<file path="config.mk">
export PLATFORM = ihp-sg13g2
export DESIGN_NAME = pipe_stage_chain
export DESIGN_NICKNAME = d
export VERILOG_FILES = /design/src/rtl/pipe_pkg.sv /design/src/rtl/pipe_stage_reg.sv /design/src/rtl/pipe_stage_chain.sv
export SDC_FILE = /design/constraint.sdc
export NUM_CORES = 1
export LEC_CHECK = 0
export ABC_AREA = 0
export BUFFER_PORTS_ARGS = -buffer_cell sg13g2_buf_2
export CORE_AREA = 20 20 147 181
export DETAILED_ROUTE_END_ITERATION = 10
export DIE_AREA = 0 0 167 201
export GPL_ROUTABILITY_DRIVEN = 0
export PLACE_DENSITY = 0.73
export SYNTH_ARGS = -nofsm -noshare
export SYNTH_HDL_FRONTEND = slang
export SYNTH_SLANG_ARGS = --single-unit
</file>
<file path="constraint.sdc">
create_clock -name clk -period 2.6 [get_ports clk]
set_input_delay 0.26 -clock clk [delete_from_list [all_inputs] [get_ports clk]]
set_output_delay 0.26 -clock clk [all_outputs]
set_load 0.02 [all_outputs]
</file>
<file path="src/rtl/pipe_pkg.sv">
// pipe_pkg: shared constants, occupancy-width helper and per-stage control bundle
// for the pipe_stage_chain slice.
package pipe_pkg;
   localparam int PERF_CNT_W = 32;
   typedef struct packed {
      logic stall;
      logic flush;
   } stage_ctl_t;
   function automatic int clog2_occ(input int depth);
      return $clog2(depth + 1);
   endfunction
endpackage

</file>
<file path="src/rtl/pipe_stage_reg.sv">
// pipe_stage_reg: one valid/data pipeline register with flush-over-stall priority.
module pipe_stage_reg import pipe_pkg::*; #(
   parameter int WIDTH = 32
) (
   input  logic             clk,
   input  logic             rst,
   input  stage_ctl_t       ctl_i,
   input  logic             src_valid_i,
   input  logic [WIDTH-1:0] src_data_i,
   input  logic             take_i,
   output logic             offer_o,
   output logic             rdy_o,
   output logic             valid_o,
   output logic [WIDTH-1:0] data_o
);
   logic             valid_q, valid_d, ev;
   logic [WIDTH-1:0] data_q, data_d;
   // a stalled stage keeps its payload, so it must not offer it downstream
   always_comb begin
      ev      = valid_q & ~ctl_i.flush;
      rdy_o   = ctl_i.flush | (~ctl_i.stall & (~ev | take_i));
      offer_o = ev & ~ctl_i.stall;
      valid_d = ctl_i.flush ? 1'b0 : rdy_o ? src_valid_i : valid_q;
      data_d  = (rdy_o & src_valid_i) ? src_data_i : data_q;
   end
   always_ff @(posedge clk or negedge rst) begin
      if (!rst) begin
         valid_q <= 1'b0;
         data_q  <= '0;
      end else begin
         valid_q <= valid_d;
         data_q  <= data_d;
      end
   end
   assign valid_o = valid_q;
   assign data_o  = data_q;
endmodule

</file>
<file path="src/rtl/pipe_stage_chain.sv">
// pipe_stage_chain: DEPTH-stage valid/ready register chain with per-stage stall/flush.
// Define PIPE_PERF_CNT_EN to add perf_clr/perf_xfer/perf_bubble transfer counters.
module pipe_stage_chain import pipe_pkg::*; #(
   parameter int WIDTH = 32,
   parameter int DEPTH = 4
) (
   input  logic                          clk,
   input  logic                          rst,
   input  logic                          in_valid,
   input  logic [WIDTH-1:0]              in_data,
   output logic                          in_ready,
   input  logic [DEPTH-1:0]              stall,
   input  logic [DEPTH-1:0]              flush,
   output logic                          out_valid,
   output logic [WIDTH-1:0]              out_data,
   input  logic                          out_ready,
`ifdef PIPE_PERF_CNT_EN
   input  logic                          perf_clr,
   output logic [PERF_CNT_W-1:0]         perf_xfer,
   output logic [PERF_CNT_W-1:0]         perf_bubble,
`endif
   output logic [clog2_occ(DEPTH)-1:0]   occ
);
   localparam int OCC_W = clog2_occ(DEPTH);
   // index 0 is the upstream port, index i+1 is stage i; rdy[DEPTH] is the sink
   logic [DEPTH:0]   src_v, rdy;
   logic [WIDTH-1:0] data [DEPTH+1];
   logic [DEPTH-1:0] vld;
   assign src_v[0]   = in_valid;
   assign data[0]    = in_data;
   assign rdy[DEPTH] = out_ready;
   for (genvar i = 0; i < DEPTH; i++) begin : g_stage
      stage_ctl_t ctl;
      assign ctl = '{stall: stall[i], flush: flush[i]};
      pipe_stage_reg #(.WIDTH(WIDTH)) u_stage (
         .clk         (clk),
         .rst         (rst),
         .ctl_i       (ctl),
         .src_valid_i (src_v[i]),
         .src_data_i  (data[i]),
         .take_i      (rdy[i+1]),
         .offer_o     (src_v[i+1]),
         .rdy_o       (rdy[i]),
         .valid_o     (vld[i]),
         .data_o      (data[i+1])
      );
   end
   assign in_ready  = rdy[0];
   assign out_valid = vld[DEPTH-1] & ~flush[DEPTH-1];
   assign out_data  = data[DEPTH];
   always_comb begin
      occ = '0;
      for (int k = 0; k < DEPTH; k++) occ = occ + OCC_W'(vld[k]);
   end
`ifdef PIPE_PERF_CNT_EN
   logic [PERF_CNT_W-1:0] xfer_q, xfer_d, bub_q, bub_d;
   always_comb begin
      xfer_d = perf_clr ? '0 : xfer_q + PERF_CNT_W'(out_valid & out_ready);
      bub_d  = perf_clr ? '0 : bub_q + PERF_CNT_W'(out_ready & ~out_valid);
   end
   always_ff @(posedge clk or negedge rst) begin
      if (!rst) begin
         xfer_q <= '0;
         bub_q  <= '0;
      end else begin
         xfer_q <= xfer_d;
         bub_q  <= bub_d;
      end
   end
   assign perf_xfer   = xfer_q;
   assign perf_bubble = bub_q;
`endif
endmodule

</file>
* Word-level counts from Yosys, hierarchy flattened
Index checks and enable logic that the tools add are counted.
** Word-level totals
- Input port bits :: 44
- Register bits after elaboration :: 132
- Output and inout bits :: 37
- Word-level logic and storage cells :: 58
** Cells by class
- Multiplexer cells :: 8
- Reduce and logical (&&, ||, !) cells :: 4
- Bitwise gates (word level) :: 35
- Add/subtract/negate cells :: 3
** Operators with widths (number)
- AND 1 bit :: 15
- NOT 1 bit :: 12
- two-way mux 1 bit :: 8
- bitwise OR 1 bit :: 8
- nonzero test 2 bit :: 4
- adder 2 x 1 -> 3 bit :: 1
- adder 3 x 1 -> 3 bit :: 1
- adder 1 x 1 -> 2 bit :: 1

* Depth between registers and ports, before layout
Gate-level depths: netlist of run 1.
- Word-level depth :: 17
- Mapped depth :: 7
- Mapped depth without buffers :: 5

* Hierarchy
A second synthesis of run 1 with hierarchy kept.
** Unflattened totals
- Cell total of the unflattened synthesis :: 326
- Area, all modules :: 9619.9 sq um
** Modules (own cells, without submodules)
- pipe_stage_reg :: cells each 79, times used 4, area an instance 2375.0 sq um, seq. area each 1616.6 sq um
- pipe_stage_chain :: cells each 10, times used 1, area an instance 119.8 sq um, seq. area each 0.0 sq um

* Worst setup path before layout of run 1
No wires, ideal clock.
- Path type :: input-to-reg
- From :: input out_ready
- To :: register g_stage[1].u_stage.data_q[10]
- Data arrival time :: 1090 ps
- Path slack :: 1388 ps
- Stages on the path :: 7
- Setup time :: 122 ps
- Data required time :: 2478 ps
- Path through :: nand2b_2 -> a21o_1 -> o21ai_1 -> a21o_1 -> buf_8 -> buf_16 -> mux2_1
** Between the ends
- Cells in the longest elaborated chain, start to end :: 10
** RTL lines
- from (decl) :: RTL line pipe_stage_chain.sv:16 : input logic out_ready,
- bitwise OR 1 bit :: RTL line pipe_stage_reg.sv:21 : rdy_o = ctl_i.flush | (~ctl_i.stall & (~ev | take_i));
- AND 1 bit :: RTL line pipe_stage_reg.sv:21
- bitwise OR 1 bit (2 in series) :: RTL line pipe_stage_reg.sv:21
- AND 1 bit :: RTL line pipe_stage_reg.sv:21
- bitwise OR 1 bit (2 in series) :: RTL line pipe_stage_reg.sv:21
- AND 1 bit :: RTL line pipe_stage_reg.sv:21
- bitwise OR 1 bit :: RTL line pipe_stage_reg.sv:21
- AND 1 bit :: RTL line pipe_stage_reg.sv:24 : data_d = (rdy_o & src_valid_i) ? src_data_i : data_q;
- to (signal assigned) :: RTL line pipe_stage_reg.sv:32 : data_q <= data_d;
- to (decl) :: RTL line pipe_stage_reg.sv:17 : logic [WIDTH-1:0] data_q, data_d;
Every way passes these cells.
A chain may end at the register's enable or synchronous reset.

* Worst setup path after layout of run 1
- From :: register g_stage[3].u_stage.valid_q
- To :: register g_stage[1].u_stage.data_q[0]
** Between the ends
- Cells in the longest elaborated chain, start to end :: 12
** RTL lines
- from (decl) :: RTL line pipe_stage_reg.sv:16 : logic valid_q, valid_d, ev;
- from (signal assigned) :: RTL line pipe_stage_reg.sv:31 : valid_q <= valid_d;
- AND 1 bit :: RTL line pipe_stage_reg.sv:20 : ev = valid_q & ~ctl_i.flush;
- NOT 1 bit :: RTL line pipe_stage_reg.sv:21
- bitwise OR 1 bit :: RTL line pipe_stage_reg.sv:21
- AND 1 bit :: RTL line pipe_stage_reg.sv:21
- bitwise OR 1 bit (2 in series) :: RTL line pipe_stage_reg.sv:21
- AND 1 bit :: RTL line pipe_stage_reg.sv:21
- bitwise OR 1 bit (2 in series) :: RTL line pipe_stage_reg.sv:21
- AND 1 bit :: RTL line pipe_stage_reg.sv:21
- bitwise OR 1 bit :: RTL line pipe_stage_reg.sv:21
- AND 1 bit :: RTL line pipe_stage_reg.sv:24
Every way passes these cells.

==> impl_metrics.tcl, run 1 <==
set metrics [dict create \
    ys_seq_elements 132 \
    area_growth_pct 20.1 \
    routedWlPerCell_um 30.8 \
    setup_viol 0 \
    p_per_area_nw_per_um2 509 \
    final_hold_viol_count 0 \
    syn_area_per_cell_um2 27.9 \
    dp_hpwl_mm 10.9 \
    slew_violations 0 \
    clock-sinks 132 \
    critPathBufInv 2 \
    clock_skew_ns 0.00792 \
    num_rows 41 \
    p_leak_nw 598 \
    grt_antenna_before_repair 0 \
    critPathSlowestCell "a21o_1" \
    dp_cells 423 \
    period_share_pct 65.1 \
    antenna_cells 0 \
    fill_cells 913 \
    p_total_mw 6.00 \
    first_pass_iters 4 \
    layout.cells.non_filler 476 \
    grt_pass1_wl_mm 22.8 \
    crit_family "compound AO/OA/AOI/OAI gates" \
    cts_tree "done" \
    critPathArrivalTime_ns 1.93 \
    htreeDepth 5 \
    drv_fanout 1 \
    end_kind "flip-flop" \
    vias 2865 \
    gr-total-overflow 0 \
    final.min_clock_period_ns 1.69 \
    dieArea_um2 33600 \
    clk_pin_slew_ns 0.03 \
    synth_nets 396 \
    cts_hold_buf 0 \
    drt_iter0_drc 124 \
    fmax_mhz 591 \
    port_buffers 80 \
    cts_setup_buffers 0 \
    relSlewSlack_pct 85.3 \
    critPathLaunchType "flip-flop" \
    crit_required_ns 2.84 \
    multi_input_area_um2 2760 \
    wl_metal4_um 68 \
    num_io_pins 81 \
    status "finished, violations left" \
    grt_usage_pct 6.11 \
    grt_pass1_vias 3233 \
    cts_root_buf "buf_8" \
    maxCapViolations 0 \
    violations "max-fanout violations" \
    mostFrequentLayoutCell "dfrbpq_1" \
    post-route-drc-count 0 \
    nets 518 \
    cts_resized 0 \
    path_cells "nand2b_2, a21o_1, o21ai_1, a21o_1, buf_2, buf_1, mux2_1" \
    synth_area_um2 9810 \
    drt-vias-per-instance 6.02 \
    worst_pin_slew_ns 0.369 \
    numCtsBuffers 49 \
    fin_tns_setup_ns 0 \
    initial_core_util_pct 49.9 \
    grt_max_degree 17 \
    taps 0 \
    finalWirelength_mm 14.7 \
    syn_inst 352 \
    drive_gt1_share_pct 28.4 \
    wl_metal3_mm 6.07 \
    ys_types 25 \
    final_cell_mix "dfrbpq_1, mux2_1, buf_2, buf_1, buf_8" \
    critPathMaxFanout 8 \
    cp_common_cell "a21o_1" \
    critical_path_class "reg2reg" \
    yosysSeqAreaShare_pct 66.0 \
    rsz0062_at_grt "false" \
    fp.coreArea_um2 19600 \
    ant_nets 0 \
    peakVddDrop_uv 7780 \
    clkLatencyLatePin_ns 0.36 \
    min_path_type "in2reg" \
    die_w_um 167 \
    regArea_um2 6470 \
    die_h_um 201 \
    clockBufferDepth 3 \
    metal2Wirelength_mm 8.52 \
    fin_ws_ns 0.908 \
    timing.critical_path.slowest_cell_delay_ns 0.30 \
    dp_slack_ns 0.798 \
    yosysWarnings 1 \
]
-- per-stage QoR --
stage | utilization (%) | instance area, µm² | hold slack (ns)
2_1_floorplan | - | 9810 | 0.297
3_3_place_gp | 52.2 | 10200 | 0.304
3_5_place_dp | 52.2 | 10200 | 0.306
4_1_cts | 59.9 | 11800 | 0.00781
5_1_grt | 59.9 | 11800 | 0.0165
6_report | 59.9 | 11800 | 0.0252
-- metal layers --
metal | vias up | GRT usage [%] | part of all wire [%]
Metal1 | 1567 | - | -
Metal2 | 1282 | 16.5 | 58
Metal3 | 16 | 8.98 | 41
Metal4 | 0 | 0 | 0.46
Metal5 | - | 0 | 0
-- worst register-to-register path, stage by stage, from the launching register on --
cell	delay [ns]
dfrbpq_1	0.25
nand2b_2	0.07
a21o_1	0.14
o21ai_1	0.18
a21o_1	0.30
buf_2	0.21
buf_1	0.21
mux2_1	0.21
-- layout make-up --
class	count	share of cell area, %
sequential	132	54.9
multi-input combinational	170	23.4
clock buffer	49	12.8
timing repair buffer	117	8.48
clock inverter	4	0.185
inverter	4	0.185
-- state kept, by name, summed over array words and instances, names as in the netlist --
signal                   cells
g_stage.u_stage.data_o     128
g_stage.u_stage.valid_o      4
-- worst paths after layout --
kind / startpoint / end / slack [ns] / cells after the start
worst min register to register: g_stage[0].u_stage.data_o[6] / g_stage[1].u_stage.data_o[6] / 0.31 / 1
worst min-delay path: flush[0] / g_stage[0].u_stage.valid_o / 0.03 / 2
min in group asynchronous: rst / g_stage[0].u_stage.data_o[29] / 0.15 / 1
max in group asynchronous: rst / g_stage[3].u_stage.data_o[14] / 1.69 / 4
worst max-delay path: g_stage[3].u_stage.valid_o / g_stage[1].u_stage.data_o[0] / 0.91 / 7
worst max register to register: g_stage[3].u_stage.valid_o / g_stage[1].u_stage.data_o[0] / 0.91 / 7
-- cell families after synthesis --
family,count (synthesis),synth area share [%]
AO/OA/AOI/OAI,16,1.70
XOR/XNOR,3,0.444
buffers and inverters,50,5.90
flip-flops,132,66.0
multiplexers,128,23.7
AND/OR/NAND/NOR,23,2.31
-- synthesized netlist by cell type (all sizes together) --
library cell	count	area, µm²
xnor2	2	29.0
nor2b	6	54.4
mux2	128	2320
and4	1	14.5
nand2b	4	47.2
nand2	4	29.0
xor2	1	14.5
o21ai	5	45.4
a21o	3	38.1
or2	1	9.07
dfrbpq	132	6470
or4	1	14.5
nor2	2	14.5
inv	4	21.8
a21oi	7	68.9
a221oi	1	14.5
buf	46	557
nor3	4	43.5
-- power by group --
group	total [mW]	switching [mW]	internal, mW
clock network	2.54	0.714	1.82
registers	3.21	0.0966	3.11
logic	0.252	0.0852	0.167
No activity file was read; power rests on OpenSTA's default activity.
==> inputs of run 2 (changes only) <==
Settings changed: PLACE_DENSITY 0.73 to 0.75.
Clock period 2.6 ns to 1.4 ns, I/O delays scaled along.
==> run 2 against run 1 <==
The flow still finishes with violations (max-fanout violations); global-route usage grew 0.51 points; utilization grew 4.2 points; final area grew 7.1%; clock-buffer cell count is the same; non-clock buffer count grew 50; critical path type is now in2reg; critical endpoint is now g_stage[2].u_stage.data_o[30]; largest cell class unchanged; largest power group unchanged; highest routed layer unchanged.
==> impl_metrics.tcl, run 2 (synthesis gave the netlist of run 1 again) <==
set metrics [dict create \
    grt_usage_pct 6.62 \
    min_path_cells 4 \
    finalWirelength_mm 16.0 \
    violations "max-fanout violations" \
    crit_required_ns 1.64 \
    peakVddDrop_uv 8410 \
    setup_viol 0 \
    dp_cells 435 \
    cts_root_buf "buf_8" \
    num_io_pins 81 \
    p_leak_nw 569 \
    clk_pin_slew_ns 0.03 \
    reg2regPathDepth 6 \
    min_path_type "in2reg" \
    clock-sinks 132 \
    taps 0 \
    num_rows 41 \
    mostFrequentLayoutCell "dfrbpq_1" \
    grt_antenna_before_repair 0 \
    area_growth_pct 28.6 \
    layout.cells.non_filler 526 \
    fmax_mhz 769 \
    metal2Wirelength_mm 9.28 \
    cp_common_cell "buf_2" \
    fin_tns_setup_ns 0 \
    critical_path_class "in2reg" \
    htreeDepth 5 \
    worst_pin_slew_ns 0.238 \
    largest_reg_flops 128 \
    drt_iter0_drc 142 \
    rsz0062_at_grt "false" \
    drt-vias-per-instance 5.84 \
    grt_max_degree 17 \
    critPathLaunchType "primary input" \
    critPathArrivalTime_ns 1.54 \
    maxCapViolations 0 \
    critPathSlowestCell "dlygate4sd3_1" \
    final_hold_viol_count 0 \
    rrSetupSlack_ns 0.1 \
    ant_nets 0 \
    timing.critical_path.slowest_cell_delay_ns 0.37 \
    die_h_um 201 \
    clkLatencyLatePin_ns 0.36 \
    routedWlPerCell_um 30.3 \
    slew_violations 0 \
    final.min_clock_period_ns 1.30 \
    p_per_area_nw_per_um2 893 \
    cts_tree "done" \
    gr-total-overflow 0 \
    wl_metal4_um 118 \
    grt_pass1_wl_mm 24.7 \
    critPathMaxFanout 8 \
    numCtsBuffers 49 \
    period_share_pct 92.9 \
    post-route-drc-count 0 \
    status "finished, violations left" \
    dieArea_um2 33600 \
    drive_gt1_share_pct 29.5 \
    wl_metal3_mm 6.55 \
    path_cells "dlygate4sd3_1, buf_2, nand2b_2, o21ai_1, nand2b_1, buf_8, buf_2, mux2_1" \
    nets 568 \
    first_pass_iters 4 \
    dp_hpwl_mm 11.2 \
    port_buffers 80 \
    final_cell_mix "dfrbpq_1, mux2_1, buf_2, buf_8, dlygate4sd3_1" \
    die_w_um 167 \
    end_kind "flip-flop" \
    antenna_cells 0 \
    relSlewSlack_pct 90.5 \
    fp.coreArea_um2 19600 \
    initial_core_util_pct 49.9 \
    clock_skew_ns 0.00758 \
    vias 3070 \
    grt_pass1_vias 3470 \
    clockBufferDepth 3 \
    drv_fanout 1 \
]
## run 2: cell types whose count changed in the layout (fill, tap and decap cells not counted), sizes merged
| cell | change |
|---|---|
| buf | +13 |
| dlygate4sd3 | +37 |
## run 2: what timing repair did
item | in CTS | in global routing
setup endpoints to repair | 0 | 10
endpoints found under the hold margin | 36 | 0
setup buffers | 0 | 1
gates resized for setup | 0 | 0
hold buffers | 37 | 0
## run 2: worst max-delay path: cells and delay by family
family	cells	cell delay, ns
mux	1	0.20
buf+inv	4	0.72
compound gates	1	0.19
simple gates	2	0.28
## run 2: cell type report
cell class	instances	area [µm²]
fill	834	7030
sequential	132	6470
multi-input combinational	170	2760
timing repair buffer	167	1830
clock buffer	49	1500
clock inverter	4	21.8
inverter	4	21.8
## run 2: report_power, final
group          internal [mW]  total (mW)  switching [mW]
sequential              5.77        5.95           0.181
combinational          0.381       0.556           0.174
clock                   3.39        4.75            1.36
total                   9.54        11.3            1.71
## run 2: per-layer routing
| layer | part of all wire (%) | GRT usage [%] | vias to the layer above |
|---|---|---|---|
| Metal5 | 0 | 0 | - |
| Metal4 | 0.74 | 0 | 0 |
| Metal3 | 41 | 9.79 | 18 |
| Metal2 | 58 | 17.8 | 1395 |
| Metal1 | - | - | 1657 |
## run 2: worst paths after layout
check | start | end
max in group asynchronous | rst | g_stage[2].u_stage.data_o[13]
setup / recovery | flush[2] | g_stage[2].u_stage.data_o[30]
hold / removal | out_ready | g_stage[3].u_stage.valid_o
hold reg to reg | g_stage[1].u_stage.data_o[8] | g_stage[2].u_stage.data_o[8]
setup reg to reg | g_stage[2].u_stage.valid_o | g_stage[2].u_stage.data_o[30]
min in group asynchronous | rst | g_stage[2].u_stage.data_o[25]
## run 2: stage by stage
step	setup WS (ns)	total power, mW	utilization (%)	cell area [µm²]	hold slack (ns)
floorplan	0.256	6.26	-	9810	0.193
global placement	0.0522	6.44	53.2	10500	0.273
detailed placement	0.0344	6.48	53.2	10500	0.277
CTS	0.0868	11.3	64.1	12600	0.00456
global route	0.0130	11.6	64.2	12600	0.0333
finish	0.0998	11.3	64.2	12600	0.0242
==> inputs of run 3 (changes only) <==
Settings changed: CORE_AREA 20 20 147 181 to 20 20 146 180, DIE_AREA 0 0 167 201 to 0 0 166 200, PLACE_DENSITY 0.75 to 0.72, SYNTH_HIERARCHICAL from default to 1.
Clock period 1.4 ns to 1.6 ns, I/O delays scaled along.
==> run 3 against run 2 <==
The flow finishes with violations (max-fanout violations, negative setup slack); die area decreased by 1.1%; clock-buffer cell count did not move; sequential share of layout area shrank 0.51 points; first-iteration DRC count down 44%; global-route usage is 0.24 points lower; sequential cell count stayed put; routed wire length decreased by 3.2%; register-to-register slack worse by 0.09 ns; total power down 11%; critical endpoint is now in_ready; largest cell class unchanged.
==> impl_metrics.tcl, run 3 <==
set metrics [dict create \
    numCtsBuffers 49 \
    power_switching_mw 1.51 \
    yosysWarnings 7 \
    fill_cells 838 \
    p_total_mw 9.98 \
    reg2regPathDepth 13 \
    status "finished, violations left" \
    initial_core_util_pct 49.3 \
    dieArea_um2 33200 \
    setup_viol 1 \
    synth_nets 369 \
    vias 3063 \
    layout.cells.non_filler 543 \
    largest_reg_flops 128 \
    hold_start "flush[1]" \
    die_w_um 166 \
    critPathMaxFanout 2 \
    syn_inst 325 \
    multi_input_area_um2 2740 \
    hold_ws_ns 0.0374 \
    num_io_pins 81 \
    grt_max_degree 17 \
    p_comb_share_pct 5.3 \
    taps 0 \
    gr-total-overflow 0 \
    routedWlPerCell_um 28.5 \
    drt_iter0_drc 79 \
    clock-sinks 132 \
    grt_usage_pct 6.39 \
    fp.coreArea_um2 19500 \
    num_rows 41 \
    final_cell_mix "mux2_1, dfrbpq_1, buf_2, buf_1, buf_8" \
    relSlewSlack_pct 90.9 \
    violations "max-fanout violations, negative setup slack" \
    critPathArrivalTime_ns 1.46 \
    antenna_cells 0 \
    fin_ws_ns -0.0211 \
    die_h_um 200 \
    p_leak_nw 548 \
    clk_pin_slew_ns 0.03 \
    rsz0062_at_grt "true" \
    htreeDepth 5 \
    slew_violations 0 \
    fmax_mhz 617 \
    min_path_cells 3 \
    ant_nets 0 \
    fin_util_pct 65.3 \
    peakVddDrop_uv 13000 \
    grt_pass1_wl_mm 23.6 \
    clkLatencyLatePin_ns 0.37 \
    timing.rr.end "g_stage[0].u_stage/data_o[21]" \
    area_growth_pct 32.5 \
    metal2Wirelength_mm 8.82 \
    port_buffers 80 \
    dp_hpwl_mm 10.9 \
    regArea_um2 6470 \
    p_int_mw 8.47 \
    holdPathEnd "g_stage[1].u_stage/valid_o" \
    pwr-share-clk_pct 41.4 \
    worstReg2RegStart "g_stage[3].u_stage/valid_o" \
    syn_area_per_cell_um2 29.6 \
    p_per_area_nw_per_um2 784 \
    clockBufferDepth 3 \
    top_layer_used "Metal4" \
    mostFrequentLayoutCell "mux2_1" \
    period_share_pct 101 \
    end_kind "output port" \
    clock_skew_ns 0.00824 \
    wl_metal4_um 300 \
    maxCapViolations 0 \
    drv_fanout 1 \
    min_path_type "in2reg" \
    drive_gt1_share_pct 28.7 \
    switching_share_pct 15.1 \
    critPathLaunchType "flip-flop" \
    power_frac_seq_pct 53.2 \
    fin_tns_setup_ns -0.0211 \
    grt_antenna_before_repair 0 \
    final_hold_viol_count 0 \
    final.min_clock_period_ns 1.62 \
    rrSetupSlack_ns 0.01 \
    crit_required_ns 1.44 \
    synth_area_um2 9610 \
    cts_root_buf "buf_8" \
    wl_metal3_mm 6.34 \
    critical_path_class "reg2out" \
    finalWirelength_mm 15.5 \
    worst_pin_slew_ns 0.228 \
    dp_cells 441 \
    nets 585 \
    drt-vias-per-instance 5.64 \
    first_pass_iters 4 \
    grt_pass1_vias 3330 \
    cts_tree "done" \
    post-route-drc-count 0 \
]
## run 3: power groups by stage
| stage | combinational, mW | clock, mW | sequential (mW) |
|---|---|---|---|
| final | 0.533 | 4.14 | 5.31 |
| after floorplan | 0.331 | 0 | 5.28 |
| after detailed placement | 0.455 | 0 | 5.35 |
| after global placement | 0.437 | 0 | 5.33 |
| after global routing | 0.578 | 4.36 | 5.36 |
| after CTS | 0.506 | 4.19 | 5.32 |
## run 3: worst max-delay path: stages, from the launching register on
cell	delay, ns
dfrbpq_2	0.18
nor2b_1	0.07
o21ai_1	0.12
nor2b_1	0.06
o21ai_1	0.12
nor2b_1	0.06
o21ai_1	0.11
buf_2	0.11
nor2b_1	0.03
o21ai_1	0.11
buf_2	0.13
## run 3: cell type report
class / count / area share (%)
timing repair buffer: 181 / 15.2
inverter: 12 / 0.527
sequential: 132 / 50.8
clock buffer: 49 / 11.8
multi-input combinational: 165 / 21.5
clock inverter: 4 / 0.171
## run 3: how the worst max path moves through the flow
| stage | start | end | slack, ns | depth (start not counted) |
|---|---|---|---|---|
| 2_1_floorplan | g_stage[3].u_stage/valid_o | g_stage[0].u_stage/data_o[0] | 0.1 | 11 |
| 3_3_place_gp | out_ready | g_stage[1].u_stage/data_o[21] | -0.01 | 11 |
| 3_5_place_dp | out_ready | g_stage[1].u_stage/data_o[26] | -0.006 | 11 |
| 4_1_cts | g_stage[3].u_stage/valid_o | in_ready | -0.02 | 10 |
| 5_1_grt | g_stage[3].u_stage/valid_o | in_ready | -0.14 | 10 |
| 6_report | g_stage[3].u_stage/valid_o | in_ready | -0.02 | 10 |
## run 3: metal layers
| layer | track usage [%] | vias to the layer above |
|---|---|---|
| Metal5 | 0 | - |
| Metal4 | 0 | 0 |
| Metal3 | 9.57 | 40 |
| Metal2 | 17.0 | 1329 |
| Metal1 | - | 1694 |
## run 3: repair_timing
item,4_1_cts,5_1_grt
pin swaps,1,7
endpoints found under the setup margin,4,56
cloned,0,0
setup buffers,2,15
hold buffers,32,0
endpoints found under the hold margin,32,0
resized for setup,1,19
## run 3: metrics by stage
stage                     area (µm²)  setup slack, ns
final                          12700          -0.0211
after global routing           12700           -0.136
after CTS                      12500          -0.0225
after detailed placement       10400         -0.00578
after global placement         10400          -0.0116
after floorplan                 9610           0.0995
